### config.mk
export PLATFORM = ihp-sg13g2
export DESIGN_NAME = seg7_scan_capture
export DESIGN_NICKNAME = d
export VERILOG_FILES = /design/src/rtl/seg7_scan_capture.sv
export SDC_FILE = /design/constraint.sdc
export NUM_CORES = 1
export LEC_CHECK = 0
export BUFFER_PORTS_ARGS = -buffer_cell sg13g2_buf_4
export CAP_MARGIN = 10
export CORE_ASPECT_RATIO = 0.7
export CORE_UTILIZATION = 30
export CTS_BUF_LIST = sg13g2_buf_8
export CTS_CLUSTER_DIAMETER = 100
export CTS_CLUSTER_SIZE = 6
export DETAILED_ROUTE_END_ITERATION = 10
export PLACE_DENSITY_LB_ADDON = 0.12
export SLEW_MARGIN = 10
export SYNTH_ARGS = -nofsm -noshare
export SYNTH_HDL_FRONTEND = slang
export SYNTH_SLANG_ARGS = --single-unit
### constraint.sdc
create_clock -name CLK100MHZ -period 2.28 [get_ports CLK100MHZ]
set_input_delay 0 -clock CLK100MHZ [delete_from_list [all_inputs] [get_ports CLK100MHZ]]
set_output_delay 0 -clock CLK100MHZ [all_outputs]
set_load 0.005 [all_outputs]
### src/rtl/seg7_scan_capture.sv
// Seven-segment scan monitor: samples the multiplexed anode/segment lines, waits for each
// pattern to settle, decodes glyphs back to nibbles and publishes a word once all 8 digits are seen.
module seg7_scan_capture #(
  parameter int SETTLE_CYCLES  = 4,
  parameter bit SEG_ACTIVE_LOW = 1'b1
) (
  input  logic        CLK100MHZ,
  input  logic        CPU_RESETN,
  input  logic [7:0]  AN,
  input  logic [6:0]  A2G,
  output logic [31:0] value,
  output logic [7:0]  blank_mask,
  output logic        frame_valid,
  output logic        seg_err,
  output logic        an_err
);

  // state | meaning
  // WAIT  | pattern not yet stable long enough; evaluate once cnt reaches SETTLE
  // HELD  | current pattern already evaluated; wait for it to change
  typedef enum logic {WAIT_S = 1'b0, HELD_S = 1'b1} state_t;

  localparam logic [7:0] SETTLE = 8'(SETTLE_CYCLES);

  logic [14:0] sync1_q, sync2_q, prev_q;
  logic [7:0]  cnt_q, cnt_d;
  state_t      state_q, state_d;
  logic        eval_en, changed;

  logic [31:0] shadow_q, shadow_d, value_q, value_d;
  logic [7:0]  sblank_q, sblank_d, blank_q, blank_d, seen_q, seen_d;
  logic        fv_q, fv_d, seg_err_q, seg_err_d, an_err_q, an_err_d;

  logic [7:0]  an_low;
  logic [6:0]  seg;
  logic        an_onehot;
  logic [4:0]  glyph;

  function automatic logic [4:0] decode(input logic [6:0] s);
    case (s)
      7'h7E: decode = {1'b1, 4'h0};
      7'h30: decode = {1'b1, 4'h1};
      7'h6D: decode = {1'b1, 4'h2};
      7'h79: decode = {1'b1, 4'h3};
      7'h33: decode = {1'b1, 4'h4};
      7'h5B: decode = {1'b1, 4'h5};
      7'h5F: decode = {1'b1, 4'h6};
      7'h70: decode = {1'b1, 4'h7};
      7'h7F: decode = {1'b1, 4'h8};
      7'h7B: decode = {1'b1, 4'h9};
      7'h77: decode = {1'b1, 4'hA};
      7'h1F: decode = {1'b1, 4'hB};
      7'h4E: decode = {1'b1, 4'hC};
      7'h3D: decode = {1'b1, 4'hD};
      7'h4F: decode = {1'b1, 4'hE};
      7'h47: decode = {1'b1, 4'hF};
      default: decode = 5'h00;
    endcase
  endfunction

  assign changed   = (sync2_q != prev_q);
  assign an_low    = ~sync2_q[14:7];
  assign seg       = SEG_ACTIVE_LOW ? ~sync2_q[6:0] : sync2_q[6:0];
  assign an_onehot = (an_low != 8'h00) && ((an_low & (an_low - 8'h01)) == 8'h00);
  assign glyph     = decode(seg);

  always_ff @(posedge CLK100MHZ or negedge CPU_RESETN) begin
    if (!CPU_RESETN) begin
      sync1_q <= '0;
      sync2_q <= '0;
      prev_q  <= '0;
      cnt_q   <= '0;
      state_q <= WAIT_S;
    end else begin
      sync1_q <= {AN, A2G};
      sync2_q <= sync1_q;
      prev_q  <= sync2_q;
      cnt_q   <= cnt_d;
      state_q <= state_d;
    end
  end

  always_comb begin
    cnt_d = cnt_q;
    if (changed)
      cnt_d = 8'h00;
    else if (cnt_q < SETTLE)
      cnt_d = cnt_q + 8'h01;
  end

  always_comb begin
    state_d = state_q;
    case (state_q)
      WAIT_S: if (!changed && cnt_q == SETTLE) state_d = HELD_S;
      HELD_S: if (changed) state_d = WAIT_S;
      default: state_d = WAIT_S;
    endcase
  end

  always_comb begin
    eval_en = (state_q == WAIT_S) && !changed && (cnt_q == SETTLE);
  end

  always_comb begin
    shadow_d  = shadow_q;
    sblank_d  = sblank_q;
    seen_d    = seen_q;
    value_d   = value_q;
    blank_d   = blank_q;
    fv_d      = 1'b0;
    seg_err_d = 1'b0;
    an_err_d  = 1'b0;
    if (seen_q == 8'hFF) begin
      value_d = shadow_q;
      blank_d = sblank_q;
      fv_d    = 1'b1;
      seen_d  = 8'h00;
    end
    // an_low == 0 is the inter-digit blanking gap and is ignored
    if (eval_en && an_low != 8'h00) begin
      if (!an_onehot) begin
        an_err_d = 1'b1;
      end else begin
        for (int d = 0; d < 8; d++) begin
          if (an_low[d]) begin
            if (seg == 7'h00) begin
              sblank_d[d]        = 1'b1;
              shadow_d[4*d +: 4] = 4'h0;
              seen_d[d]          = 1'b1;
            end else if (glyph[4]) begin
              sblank_d[d]        = 1'b0;
              shadow_d[4*d +: 4] = glyph[3:0];
              seen_d[d]          = 1'b1;
            end else begin
              seg_err_d = 1'b1;
            end
          end
        end
      end
    end
  end

  always_ff @(posedge CLK100MHZ or negedge CPU_RESETN) begin
    if (!CPU_RESETN) begin
      shadow_q  <= '0;
      sblank_q  <= '0;
      seen_q    <= '0;
      value_q   <= '0;
      blank_q   <= '0;
      fv_q      <= 1'b0;
      seg_err_q <= 1'b0;
      an_err_q  <= 1'b0;
    end else begin
      shadow_q  <= shadow_d;
      sblank_q  <= sblank_d;
      seen_q    <= seen_d;
      value_q   <= value_d;
      blank_q   <= blank_d;
      fv_q      <= fv_d;
      seg_err_q <= seg_err_d;
      an_err_q  <= an_err_d;
    end
  end

  assign value       = value_q;
  assign blank_mask  = blank_q;
  assign frame_valid = fv_q;
  assign seg_err     = seg_err_q;
  assign an_err      = an_err_q;

endmodule

---- Word-level counts from Yosys, hierarchy flattened ----
Cells that the tools add are included.
operators by class
  mux-type cells .......................... 68
  $lt $le $gt $ge ......................... 1
  multipliers ............................. 0
  shifts and indexed selects .............. 0
  div/mod/pow operators ................... 0
  bitwise gates (word level) .............. 4
  equality and inequality tests ........... 19
  add/sub/neg operators ................... 2
  reduce and logical (&&, ||, !) cells .... 19
operators with widths
  cell                                                         number
  == test 7 bit (second input constant)                        12
  case mux 5 bit (16 select lines)                             1
  two-way mux 1 bit                                            59
  two-way mux 8 bit                                            5
  AND reduction 4 bit                                          8
  == test 7 x 6 -> 1 bit (second input constant)               3
  inequality test 15 bit                                       1
  adder 8 x 1 -> 8 bit (second input constant)                 1
  AND 8 bit                                                    1
  == test 8 x 3 -> 1 bit (second input constant)               1
  == test 8 bit (second input constant)                        1
  logical NOT 8 bit                                            1
  less-than comparator 8 x 3 -> 1 bit (second input constant)  1
  two-way mux 4 bit                                            2
  NOT 8 bit                                                    1
  nonzero test 8 bit                                           1
  subtractor 8 x 1 -> 8 bit (second input constant)            1
  == test 7 x 5 -> 1 bit (second input constant)               1
  logical NOT 7 bit                                            1
  NOT 7 bit                                                    1
  logical AND 1 bit                                            5
  nonzero test 2 bit                                           2
  case mux 1 bit (2 select lines)                              1
  logical NOT 1 bit                                            1
  NOT 1 bit                                                    1
storage, ports and cells
  latch bits .............................. 0
  ROM bits ................................ 0
  register bits after elaboration ......... 145
  memory bits (writable) .................. 0
  memories kept ........................... 0
  output and inout bits ................... 43

---- Depth between registers and ports, before layout ----
Gate-level depths: netlist (run 1).
  word-level depth ........................ 31
  mapped depth ............................ 9
  mapped depth without buffers ............ 7

---- Worst setup path before layout (run 1) ----
OpenSTA, ideal clock, no wires.
  kind .................................... reg-to-reg
  from .................................... reg sync2_q[6]
  to ...................................... reg shadow_q[11]
  setup time .............................. 0.123 ns
  required time ........................... 2.157 ns
  arrival time ............................ 1.479 ns
  path buffers ............................ 2
  stages on the path, launching flop included .. 10
  setup slack ............................. 0.677 ns
  cell sequence ........................... dfrbpq_1 buf_16 xor2_1 nor4_1 nand4_1 nor3_2 nand3_1 buf_4 nor3_2 mux2_1
between the ends
  cells in the longest elaborated chain, start to end .. 6
  elaborated cells between the ends (all ways) .. 28
  classes of those cells .................. eq/ne (17); mux (3); bitwise (1); reduce/logical (7)
RTL lines
  what                                                                      line  text
  start: declaration                                                        25    logic [14:0] sync1_q, sync2_q, prev_q;
  start signal: assignment                                                  76    sync2_q <= sync1_q;
  branches (longest 6 deep; another with case mux 5 bit (16 select lines))  --
  end signal: assignment                                                    154   shadow_q <= shadow_d;
  end: declaration                                                          30    logic [31:0] shadow_q, shadow_d, value_q, value_d;
Parallel ways; which one is timed is not known. The select of a mux whose other input is x is not followed.
A chain may end at the register's enable or synchronous reset.

---- Final worst setup path (run 1) ----
  from .................................... reg sync2_q[5]
  to ...................................... reg shadow_q[1]
Same word-level chain as after synthesis.

==> results.rst, run 1 <==
.. list-table::
   :header-rows: 1

   * - Metric
     - Value
   * - HPWL reported at the end of detailed placement
     - approximately 12000 µm
   * - Syn Nets
     - a little under 400
   * - Remaining routing DRC violations
     - 0
   * - Worst EP required
     - approximately 2.5 ns
   * - RSZ-0062 raised after global routing
     - false
   * - Run status
     - finished, violations left
   * - Max-fanout violation count
     - 1
   * - Type of the most critical hold path
     - in -> reg
   * - Min Tclk post-route
     - between 1.5 and 2 ns
   * - Routed wirelength normalized by instance count
     - between 30 and 40 µm
   * - Drt via density
     - slightly above 6
   * - Failing checks
     - fanout limit
   * - Buffer depth of the longest clock path
     - 3
   * - Final number of max-transition violations
     - 0
   * - Largest cells by area after synthesis
     - dfrbpq_1 70%, mux2_1 14%, xnor2_1 1.7%
   * - Number of tap cells inserted
     - 0
   * - Top flip-flop cell by instance count after synthesis
     - dfrbpq_1
   * - Layout Utilization
     - 0.382
   * - Post-synth top area share
     - 0.695
   * - Vias in the first global route
     - around 3700
   * - Die span in x
     - around 260 µm
   * - Power per cell area
     - between 400 and 500 nW/µm²
   * - FF+latch count, synth
     - ~150
   * - Leakage power total
     - between 1000 and 1500 nW
   * - Worst-Margin Slew
     - around 0.46 ns
   * - Die outline height
     - roughly 190 µm
   * - Total iterations of the first detailed-routing run
     - 4
   * - Post-Synthesis Mean Instance Area
     - approximately 27 µm²
   * - Global-route wire length before repair
     - 26400 µm
   * - Buffer type at the clock tree root
     - buf_8
   * - # setup viols final
     - 0
   * - Worst-case reg-to-reg path depth
     - 8
   * - TritonCTS clock tree
     - done
   * - Wire length the detailed router placed on Metal2
     - about 8100 µm
   * - Num CTS Buffers
     - around 50
   * - Count of input and output buffers
     - 59
   * - Min-Delay Path Depth
     - 2
   * - Final critical-path share of the clock period
     - 0.821
   * - DRT iter0 DRCs
     - between 100 and 150
   * - Summed instance area of the synthesized netlist
     - 10200 µm²
   * - Placed insts
     - 469
   * - Total vias in the final route
     - roughly 3300
   * - Placement row count
     - 40
   * - Total Negative Setup Slacks
     - 0 ns
   * - Maximum number of pins on one net before global-route repair
     - 17
   * - Routed length on Metal3
     - around 8400 µm
   * - Most common library cells after synthesis
     - 145 x dfrbpq_1, 80 x mux2_1, 12 x nand2_1, 12 x xnor2_1
   * - Floorplan die area
     - 48400 µm²
   * - CTS H-tree depth
     - 5
   * - Worst r2r src
     - sync2_q[5]
   * - Worst-case hold slack
     - approximately 0.16 ns
   * - Warnings from Yosys
     - 1
   * - Most area-hungry cell type in the Yosys netlist
     - dfrbpq_1
   * - Hold Path Sink
     - sync1_q[0]
   * - Minimum setup slack in the final design
     - 0.409 ns
   * - Most frequent cell after synthesis
     - dfrbpq_1
   * - Setup Skew
     - around 0.0082 ns
   * - Overflow after GRT
     - 0
   * - Relative max-transition margin
     - 0.818
   * - Unique masters post-synth
     - 28
   * - R2R setup slack
     - between 0.4 and 0.5 ns
   * - Worst IR drop on VDD
     - just under 9 mV
   * - Initial Util
     - 0.307
   * - Final hold violation count
     - 0
   * - Clk pin slew, worst setup/hold paths
     - ~0.020 ns
   * - Final instance count without filler cells
     - 549
   * - Source-to-sink clock delay at the later pin of the worst-skew pair
     - ~0.3 ns
   * - Final layout net count
     - between 500 and 600
   * - Worst-path fanout max
     - 8
   * - Cell area after placement
     - ~11000 µm²
   * - Drt total wl
     - 16600 µm
   * - Ports
     - 60
   * - Metal4 wire len
     - 137 µm
   * - Type of the worst setup path
     - reg -> reg
   * - Post-synthesis cell count
     - around 380
   * - Max Freq
     - between 0.5 and 0.6 GHz
   * - Overall track demand over capacity in global routing
     - 0.0478
   * - Fraction of the yosys area taken by sequential cells
     - 0.695
   * - Crit path DAT
     - around 2.1 ns
   * - Max-capacitance violation count
     - 0
   * - Min-Delay Startpoint
     - A2G[0]
   * - Antenna cell count
     - 0
   * - Total core area
     - approximately 33000 µm²
   * - Number of antenna violations at the first check in global routing
     - 0
   * - Final non-filler cell area
     - between 10000 and 15000 µm²
   * - Overall power consumption
     - between 5 and 6 mW
   * - Quantity of gates resized following cts
     - 0
   * - Final ANT Viol Nets
     - 0
   * - Placer congestion estimate
     - slightly below 0.5
   * - Synthesis-to-layout area growth
     - 24.4%
   * - CP Capture Type
     - register
   * - Number of clock sinks
     - between 100 and 150
   * - # Post-CTS Setup Buffers
     - 0
   * - Fraction of layout instances using a drive strength above 1
     - 0.219
   * - Crit path launch type
     - register
   * - Place WS
     - about 0.36 ns
   * - Critical R2R Capture
     - shadow_q[1]
## power by group
group / switching [mW] / internal (mW)
Sequential: 0.0183 / 3.46
Clock: 0.801 / 1.59
Combinational: 0.0701 / 0.0572
Total: 0.889 / 5.10
## critical path, cell delays in order, from the launching register on
cell and delay (ns):
dfrbpq_1 0.23, buf_1 0.20, xnor2_1 0.13, nand4_1 0.17, nor3_2 0.15, nand3_1 0.09, buf_1 0.20, nor3_2 0.34
mux2_1 0.24
## flip-flops by register name (all words and copies together), names as in the netlist
signal / cells
blank_mask: 8
an_err: 1
sync1_q: 15
state_q: 1
sblank_q: 8
cnt_q: 8
sync2_q: 15
seg_err: 1
shadow_q: 32
prev_q: 15
frame_valid: 1
seen_q: 8
value: 32
## metal layers
| layer | up-vias | track usage | share of wire |
|---|---|---|---|
| Metal4 | 0 | 0 | 0.0083 |
| Metal5 | - | 0 | 0 |
| Metal2 | 1508 | 0.104 | 0.49 |
| Metal3 | 33 | 0.0879 | 0.51 |
| Metal1 | 1787 | - | - |
## area by class of cell
type / instances / area, µm²
fill: 1968 / 20500
clock buffer: 49 / 1160
multi-input combinational: 211 / 2860
inverter: 8 / 43.5
sequential: 145 / 7100
clock inverter: 15 / 81.6
timing repair buffer: 121 / 1460
## worst max path at each step
| stage | depth (start not counted) | endpoint | slack (ns) | from |
|---|---|---|---|---|
| CTS | 8 | shadow_q[1] | 0.33 | sync2_q[5] |
| floorplan | 9 | shadow_q[11] | 0.68 | sync2_q[6] |
| detailed placement | 8 | shadow_q[1] | 0.36 | sync2_q[5] |
| global placement | 8 | shadow_q[2] | 0.41 | sync2_q[5] |
| global route | 8 | shadow_q[1] | 0.19 | sync2_q[5] |
| finish | 8 | shadow_q[1] | 0.41 | sync2_q[5] |
## what timing repair did
action,CTS,global route
endpoints found under the hold margin,18,0
hold buffers,16,0
endpoints found under the setup margin,0,0
## cell usage in the layout, fill, tap and decap left out, types with 12 or more instances in the layout
master | netlist | final
buf_8 | 1 | 49
buf_4 | 3 | 60
nand2_1 | 12 | 12
dlygate4sd3_1 | 0 | 16
xnor2_1 | 12 | 12
mux2_1 | 80 | 80
inv_1 | 8 | 23
dfrbpq_1 | 145 | 145
buf_1 | 8 | 44
## cells by family (layout without fill, tap and decap cells)
logic type / count (synthesis) / in the layout / synth area share
flip-flops: 145 / 145 / 0.695
AND/OR/NAND/NOR: 85 / 85 / 0.0838
multiplexers: 80 / 80 / 0.142
AO/OA/AOI/OAI: 28 / 28 / 0.0288
buffers and inverters: 25 / 193 / 0.0245
XOR/XNOR: 18 / 18 / 0.0256
No activity file was read; power rests on OpenSTA's default activity.
==> run 2, diff against run 1 <==
==> constraint.sdc (replaced) <==
create_clock -name CLK100MHZ -period 1.93 [get_ports CLK100MHZ]
set_input_delay 0 -clock CLK100MHZ [delete_from_list [all_inputs] [get_ports CLK100MHZ]]
set_output_delay 0 -clock CLK100MHZ [all_outputs]
set_load 0.005 [all_outputs]
==> run 2 against run 1 <==
  * The run still ends with fanout limit unresolved
  * Utilization increased by 0.50 points
  * Via count decreased by 0.42%
  * Combinational power increased by 17%
  * Critical endpoint is now sblank_q[1]
==> results.rst, run 2 (synthesis gave the netlist of run 1 again) <==
.. list-table::
   :header-rows: 1

   * - Metric
     - Value
   * - Leakage power total
     - 1370 nW (-0.81%)
   * - Placed insts
     - 472 (+0.64%)
   * - Setup Skew
     - 0.00916 ns (+0.00101 ns)
   * - Cell area after placement
     - 11200 µm² (+0.16%)
   * - Global-route wire length before repair
     - 27100 µm (+2.4%)
   * - RSZ-0062 raised after global routing
     - false
   * - Buffer type at the clock tree root
     - buf_8
   * - Drt total wl
     - 17100 µm (+3.1%)
   * - Number of antenna violations at the first check in global routing
     - 0 (unchanged)
   * - Source-to-sink clock delay at the later pin of the worst-skew pair
     - 0.30 ns (about the same)
   * - Final hold violation count
     - 0 (unchanged)
   * - Clk pin slew, worst setup/hold paths
     - 0.03 ns (about the same)
   * - Type of the most critical hold path
     - in -> async
   * - Number of inserted filler cells in the final layout
     - 1985 (+0.86%)
   * - Type of the worst setup path
     - reg -> reg
   * - Quantity of gates resized following cts
     - 0 (unchanged)
   * - Final ANT Viol Nets
     - 0 (unchanged)
   * - Highest-utilization routing layer at the global route stage
     - Metal2
   * - Metal2 layer usage reported by global route
     - 0.108 (+0.00341)
   * - R2R setup slack
     - 0.22 ns (-0.19 ns)
   * - Antenna cell count
     - 0 (unchanged)
   * - Overall power consumption
     - 7.11 mW (+19%)
   * - Vias in the first global route
     - 3814 (+3.2%)
   * - Number of tap cells inserted
     - 0 (unchanged)
   * - Total core area
     - 33200 µm² (unchanged)
   * - Crit path launch type
     - register
   * - Overall track demand over capacity in global routing
     - 0.0491 (+0.00137)
   * - CP Capture Type
     - register
   * - Ports
     - 60 (unchanged)
   * - Total iterations of the first detailed-routing run
     - 4 (unchanged)
   * - Run status
     - finished, violations left
   * - Buffer depth of the longest clock path
     - 3 (unchanged)
   * - Routed wirelength normalized by instance count
     - 30.7 µm (+1.4%)
   * - Critical R2R Capture
     - sblank_q[1]
   * - Worst-case hold slack
     - 0.0693 ns (-0.0949 ns)
   * - Metal4 layer usage reported by global route
     - 0 (unchanged)
   * - Power per cell area
     - 552 nW/µm² (+17%)
   * - Initial Util
     - 0.307 (unchanged)
   * - HPWL reported at the end of detailed placement
     - 11900 µm (+1.3%)
   * - Final instance count without filler cells
     - 558 (+1.6%)
   * - DRT iter0 DRCs
     - 188 (+52%)
   * - Num CTS Buffers
     - 49 (unchanged)
   * - Worst IR drop on VDD
     - 4.07 mV (-54%)
   * - Most frequent cells in the layout
     - 145 x dfrbpq_1, 80 x mux2_1, 59 x buf_4
   * - Total vias in the final route
     - 3314 (-0.42%)
   * - Synthesis-to-layout area growth
     - 26.0%
   * - Final non-filler cell area
     - 12900 µm² (+1.3%)
   * - Max-fanout violation count
     - 1 (unchanged)
   * - Worst r2r src
     - sync2_q[9]
   * - Relative max-transition margin
     - 0.884 (+0.0663)
   * - Worst EP required
     - 2.11 ns (-0.35 ns)
   * - Max-capacitance violation count
     - 0 (unchanged)
   * - Remaining routing DRC violations
     - 0 (unchanged)
   * - Crit path DAT
     - 1.89 ns (-0.16 ns)
   * - Final number of max-transition violations
     - 0 (unchanged)
   * - Maximum number of pins on one net before global-route repair
     - 17 (unchanged)
   * - Placement row count
     - 40 (unchanged)
   * - CTS H-tree depth
     - 5 (unchanged)
   * - Worst-Margin Slew
     - 0.291 ns (-0.166 ns)
   * - Max Freq
     - 0.585 GHz (+9.4%)
   * - Total Negative Setup Slacks
     - 0 ns (unchanged)
   * - Placer congestion estimate
     - 0.486 (+0.31%)
   * - Min Tclk post-route
     - 1.71 ns (-0.160 ns)
   * - Final critical-path share of the clock period
     - 0.886 (+0.0658)
   * - # setup viols final
     - 0 (unchanged)
   * - Floorplan die area
     - 48400 µm² (unchanged)
   * - Number of clock sinks
     - 145 (unchanged)
   * - Fraction of layout instances using a drive strength above 1
     - 0.229 (+0.0108)
   * - Overflow after GRT
     - 0 (unchanged)
   * - GR Layer Usage Metal3
     - 0.0900 (+0.00218)
   * - Die span in x
     - 256 µm (unchanged)
   * - Failing checks
     - fanout limit
   * - TritonCTS clock tree
     - done
   * - Final layout net count
     - 562 (+1.6%)
   * - Drt via density
     - 5.94 (-2.0%)
   * - Die outline height
     - 189 µm (unchanged)
   * - Count of input and output buffers
     - 59 (unchanged)
   * - Commonest non-fill, non-tap cell in the layout
     - dfrbpq_1
   * - Worst-case reg-to-reg path depth
     - 9 (+1)
   * - Worst-path fanout max
     - 8 (unchanged)
==> run 2: how the worst max path moves through the flow <==
| stage | start | slack, ns | end |
|---|---|---|---|
| global placement | sync2_q[7] | 0.05 | shadow_q[18] |
| finish | sync2_q[9] | 0.22 | sblank_q[1] |
| floorplan | sync2_q[6] | 0.33 | shadow_q[11] |
| detailed placement | sync2_q[7] | 0.07 | shadow_q[14] |
| CTS | sync2_q[8] | 0.03 | shadow_q[13] |
| global route | sync2_q[8] | 0.03 | shadow_q[7] |
==> run 2: cell type report <==
type	count	area, µm²	share of cell area
sequential	145	7100	0.552
multi-input combinational	211	2860	0.222
timing repair buffer	130	1630	0.126
clock buffer	49	1160	0.0898
clock inverter	15	81.6	0.00634
inverter	8	43.5	0.00338
==> run 2: through the flow <==
step	setup slack, ns	util
finish	0.219	0.387
floorplan	0.327	-
global route	0.0329	0.387
CTS	0.0285	0.382
detailed placement	0.0705	0.338
global placement	0.0450	0.338
==> run 2: what timing repair did <==
action,in CTS,in global routing
endpoints found under the hold margin,15,0
hold buffers,15,0
setup buffers,0,7
endpoints found under the setup margin,0,37
==> run 2: report_power, final <==
part,switching [mW],internal (mW)
clock network,0.974,1.88
registers,0.0222,4.08
logic,0.0831,0.0661
total,1.08,6.03
==> run 2: routing by layer <==
layer | wire, µm | part of all wire
Metal5 | 0 | 0
Metal2 | 8410 | 0.49
Metal4 | 127 | 0.0074
Metal3 | 8580 | 0.50
==> run 2: worst max-delay path, cell delays in order, from the launching register on <==
cell and delay, ns:
dfrbpq_1 0.26, and4_1 0.23, xor2_1 0.12, a22oi_1 0.09, a21oi_1 0.12, nand3_1 0.11, buf_1 0.22, nor3_2 0.10
buf_2 0.16, mux2_1 0.18
==> run 3, diff against run 2 <==
==> constraint.sdc (replaced) <==
create_clock -name CLK100MHZ -period 1.4 [get_ports CLK100MHZ]
set_input_delay 0 -clock CLK100MHZ [delete_from_list [all_inputs] [get_ports CLK100MHZ]]
set_output_delay 0 -clock CLK100MHZ [all_outputs]
set_load 0.005 [all_outputs]
==> run 3 against run 2 <==
  * The flow finishes with violations (fanout limit, setup timing)
  * Utilization rose by 2.4 points
  * Total power grew 38%
  * Combinational power up 85%
  * Final area up 6.2%
  * Sequential power rose by 38%
  * Critical endpoint is now shadow_q[16]
  * Sequential cell count is the same
  * Wire length is 0.47% higher
  * Critical path depth up 1
  * Register-to-register slack got worse by 0.30 ns
  * Setup slack worse by 0.30 ns
==> results.rst, run 3 (synthesis gave the netlist of run 1 again) <==
.. list-table::
   :header-rows: 1

   * - Metric
     - Value
   * - Ports
     - 60 (unchanged)
   * - RSZ-0062 raised after global routing
     - true
   * - Clk pin slew, worst setup/hold paths
     - 0.03 ns (about the same)
   * - Count of input and output buffers
     - 59 (unchanged)
   * - Worst-Margin Slew
     - 0.234 ns (-0.0568 ns)
   * - Delay of the slowest cell on the worst path
     - 0.20 ns (-0.06 ns)
   * - Source-to-sink clock delay at the later pin of the worst-skew pair
     - 0.30 ns (about the same)
   * - Max Freq
     - 0.676 GHz (+16%)
   * - Number of tap cells inserted
     - 0 (unchanged)
   * - Overall power consumption
     - 9.81 mW (+38%)
   * - Overall track demand over capacity in global routing
     - 0.0493 (+0.000139)
   * - Buffer depth of the longest clock path
     - 3 (unchanged)
   * - Global-route wire length before repair
     - 27500 µm (+1.7%)
   * - Final number of max-transition violations
     - 0 (unchanged)
   * - Worst EP required
     - 1.57 ns (-0.54 ns)
   * - Num CTS Buffers
     - 49 (unchanged)
   * - Worst-case hold slack
     - 0.168 ns (+0.0988 ns)
   * - Final hold violation count
     - 0 (unchanged)
   * - Type of the worst setup path
     - reg -> reg
   * - CP Capture Type
     - register
   * - Placement row count
     - 40 (unchanged)
   * - Layout Utilization
     - 0.411 (+0.0241)
   * - Worst-path fanout max
     - 8 (unchanged)
   * - Power per cell area
     - 717 nW/µm² (+30%)
   * - Synthesis-to-layout area growth
     - 33.9%
   * - Failing checks
     - fanout limit, setup timing
   * - Overflow after GRT
     - 0 (unchanged)
   * - Remaining routing DRC violations
     - 0 (unchanged)
   * - Placer congestion estimate
     - 0.480 (-1.3%)
   * - Fraction of layout instances using a drive strength above 1
     - 0.284 (+0.0545)
   * - Initial Util
     - 0.307 (unchanged)
   * - Antenna cell count
     - 0 (unchanged)
   * - Total iterations of the first detailed-routing run
     - 4 (unchanged)
   * - Type of the most critical hold path
     - in -> reg
   * - Drt via density
     - 5.61 (-5.5%)
   * - CTS H-tree depth
     - 5 (unchanged)
   * - Total vias in the final route
     - 3481 (+5.0%)
   * - Number of antenna violations at the first check in global routing
     - 0 (unchanged)
   * - Max-fanout violation count
     - 1 (unchanged)
   * - HPWL reported at the end of detailed placement
     - 12200 µm (+2.6%)
   * - Maximum number of pins on one net before global-route repair
     - 17 (unchanged)
   * - Crit path max-delay family
     - simple AND/OR/NAND/NOR gates
   * - Floorplan die area
     - 48400 µm² (unchanged)
   * - CP max stage cell
     - dfrbpq_2
   * - Number of clock sinks
     - 145 (unchanged)
   * - Die outline height
     - 189 µm (unchanged)
   * - Final layout net count
     - 624 (+11%)
   * - Buffer type at the clock tree root
     - buf_8
   * - Vias in the first global route
     - 3998 (+4.8%)
   * - Leakage power total
     - 1340 nW (-2.6%)
   * - Final critical-path share of the clock period
     - 1.06 (+0.170)
   * - TritonCTS clock tree
     - done
   * - DRT iter0 DRCs
     - 103 (-45%)
   * - Die span in x
     - 256 µm (unchanged)
   * - Relative max-transition margin
     - 0.907 (+0.0227)
   * - # setup viols final
     - 43 (+43)
   * - Crit-path cells
     - buf_2, xor2_1, nor4_2, nand4_1, nor3_2, nand3_1, buf_8, nor3_2, buf_8, mux2_1
   * - Final ANT Viol Nets
     - 0 (unchanged)
   * - Setup Skew
     - 0.00604 ns (-0.00312 ns)
   * - Commonest non-fill, non-tap cell in the layout
     - dfrbpq_1
   * - Run status
     - finished, violations left
   * - Max-capacitance violation count
     - 0 (unchanged)
   * - Routed wirelength normalized by instance count
     - 27.7 µm (-9.6%)
   * - Most frequent cells in the layout
     - 136 x dfrbpq_1, 80 x mux2_1, 79 x buf_1
   * - Total Negative Setup Slacks
     - -2.59 ns (-2.59 ns)
   * - Place WS
     - -0.230 ns (-0.301 ns)
   * - Total core area
     - 33200 µm² (unchanged)
   * - Crit path DAT
     - 1.65 ns (-0.24 ns)
   * - Crit path launch type
     - register
   * - Min Tclk post-route
     - 1.48 ns (-0.232 ns)
   * - Minimum setup slack in the final design
     - -0.0787 ns (-0.298 ns)
   * - CP Buf/Inv Count
     - 3 (+1)
   * - Drt total wl
     - 17200 µm (+0.47%)
   * - Worst IR drop on VDD
     - 9.63 mV (+140%)
run 3: cell types whose count changed in the layout (fill, tap and decap cells not counted), sizes merged:
cell,before,now
dlygate4sd3,15,16
buf,164,225
run 3: layout make-up:
cell class / instances / area [µm²]
Clock buffer: 49 / 1160
Clock inverter: 15 / 81.6
Fill cell: 1951 / 19600
Inverter: 8 / 43.5
Multi-Input combinational cell: 211 / 2930
Sequential cell: 145 / 7120
Timing Repair Buffer: 192 / 2340
run 3: stage by stage:
stage                     instance area (µm²)  instances
after floorplan                         10200        381
after global placement                  11700        518
after global routing                    13700        620
after detailed placement                11700        518
final                                   13700        620
after CTS                               13600        618
run 3: final timing paths:
check,endpoint,cells after the start,from,slack [ns]
worst max-delay path,shadow_q[16],10,sync2_q[6],-0.08
worst min-delay path,sync1_q[13],2,AN[6],0.17
worst max register to register,shadow_q[16],10,sync2_q[6],-0.08
worst min register to register,sync2_q[7],0,sync1_q[7],0.19
max in group asynchronous,shadow_q[11],4,CPU_RESETN,0.60
min in group asynchronous,sync1_q[12],2,CPU_RESETN,0.29
run 3: worst reg2reg max path, stage delays in order, from the launching register on:
cell	delay, ns
dfrbpq_2	0.20
buf_2	0.08
xor2_1	0.11
nor4_2	0.09
nand4_1	0.14
nor3_2	0.10
nand3_1	0.14
buf_8	0.12
nor3_2	0.12
buf_8	0.11
mux2_1	0.15
run 3: timing repair:
| action | CTS | global route |
|---|---|---|
| hold endpoints to repair | 16 | 0 |
| resized for setup | 31 | 12 |
| hold buffers | 16 | 0 |
| setup endpoints to repair | 49 | 51 |
| setup buffers | 21 | 3 |
| pin swaps | 17 | 9 |
run 3: power by group:
group          switching (mW)  total [mW]  internal, mW
logic                   0.138       0.275         0.137
registers              0.0245        5.66          5.63
clock network            1.29        3.88          2.59
total                    1.45        9.81          8.36
run 3: per-layer routing:
layer / wire length [µm] / GRT usage / up-vias
Metal1: - / - / 1931
Metal2: 8770 / 0.109 / 1540
Metal3: 8400 / 0.0892 / 10
Metal4: 30 / 0 / 0
Metal5: 0 / 0 / -
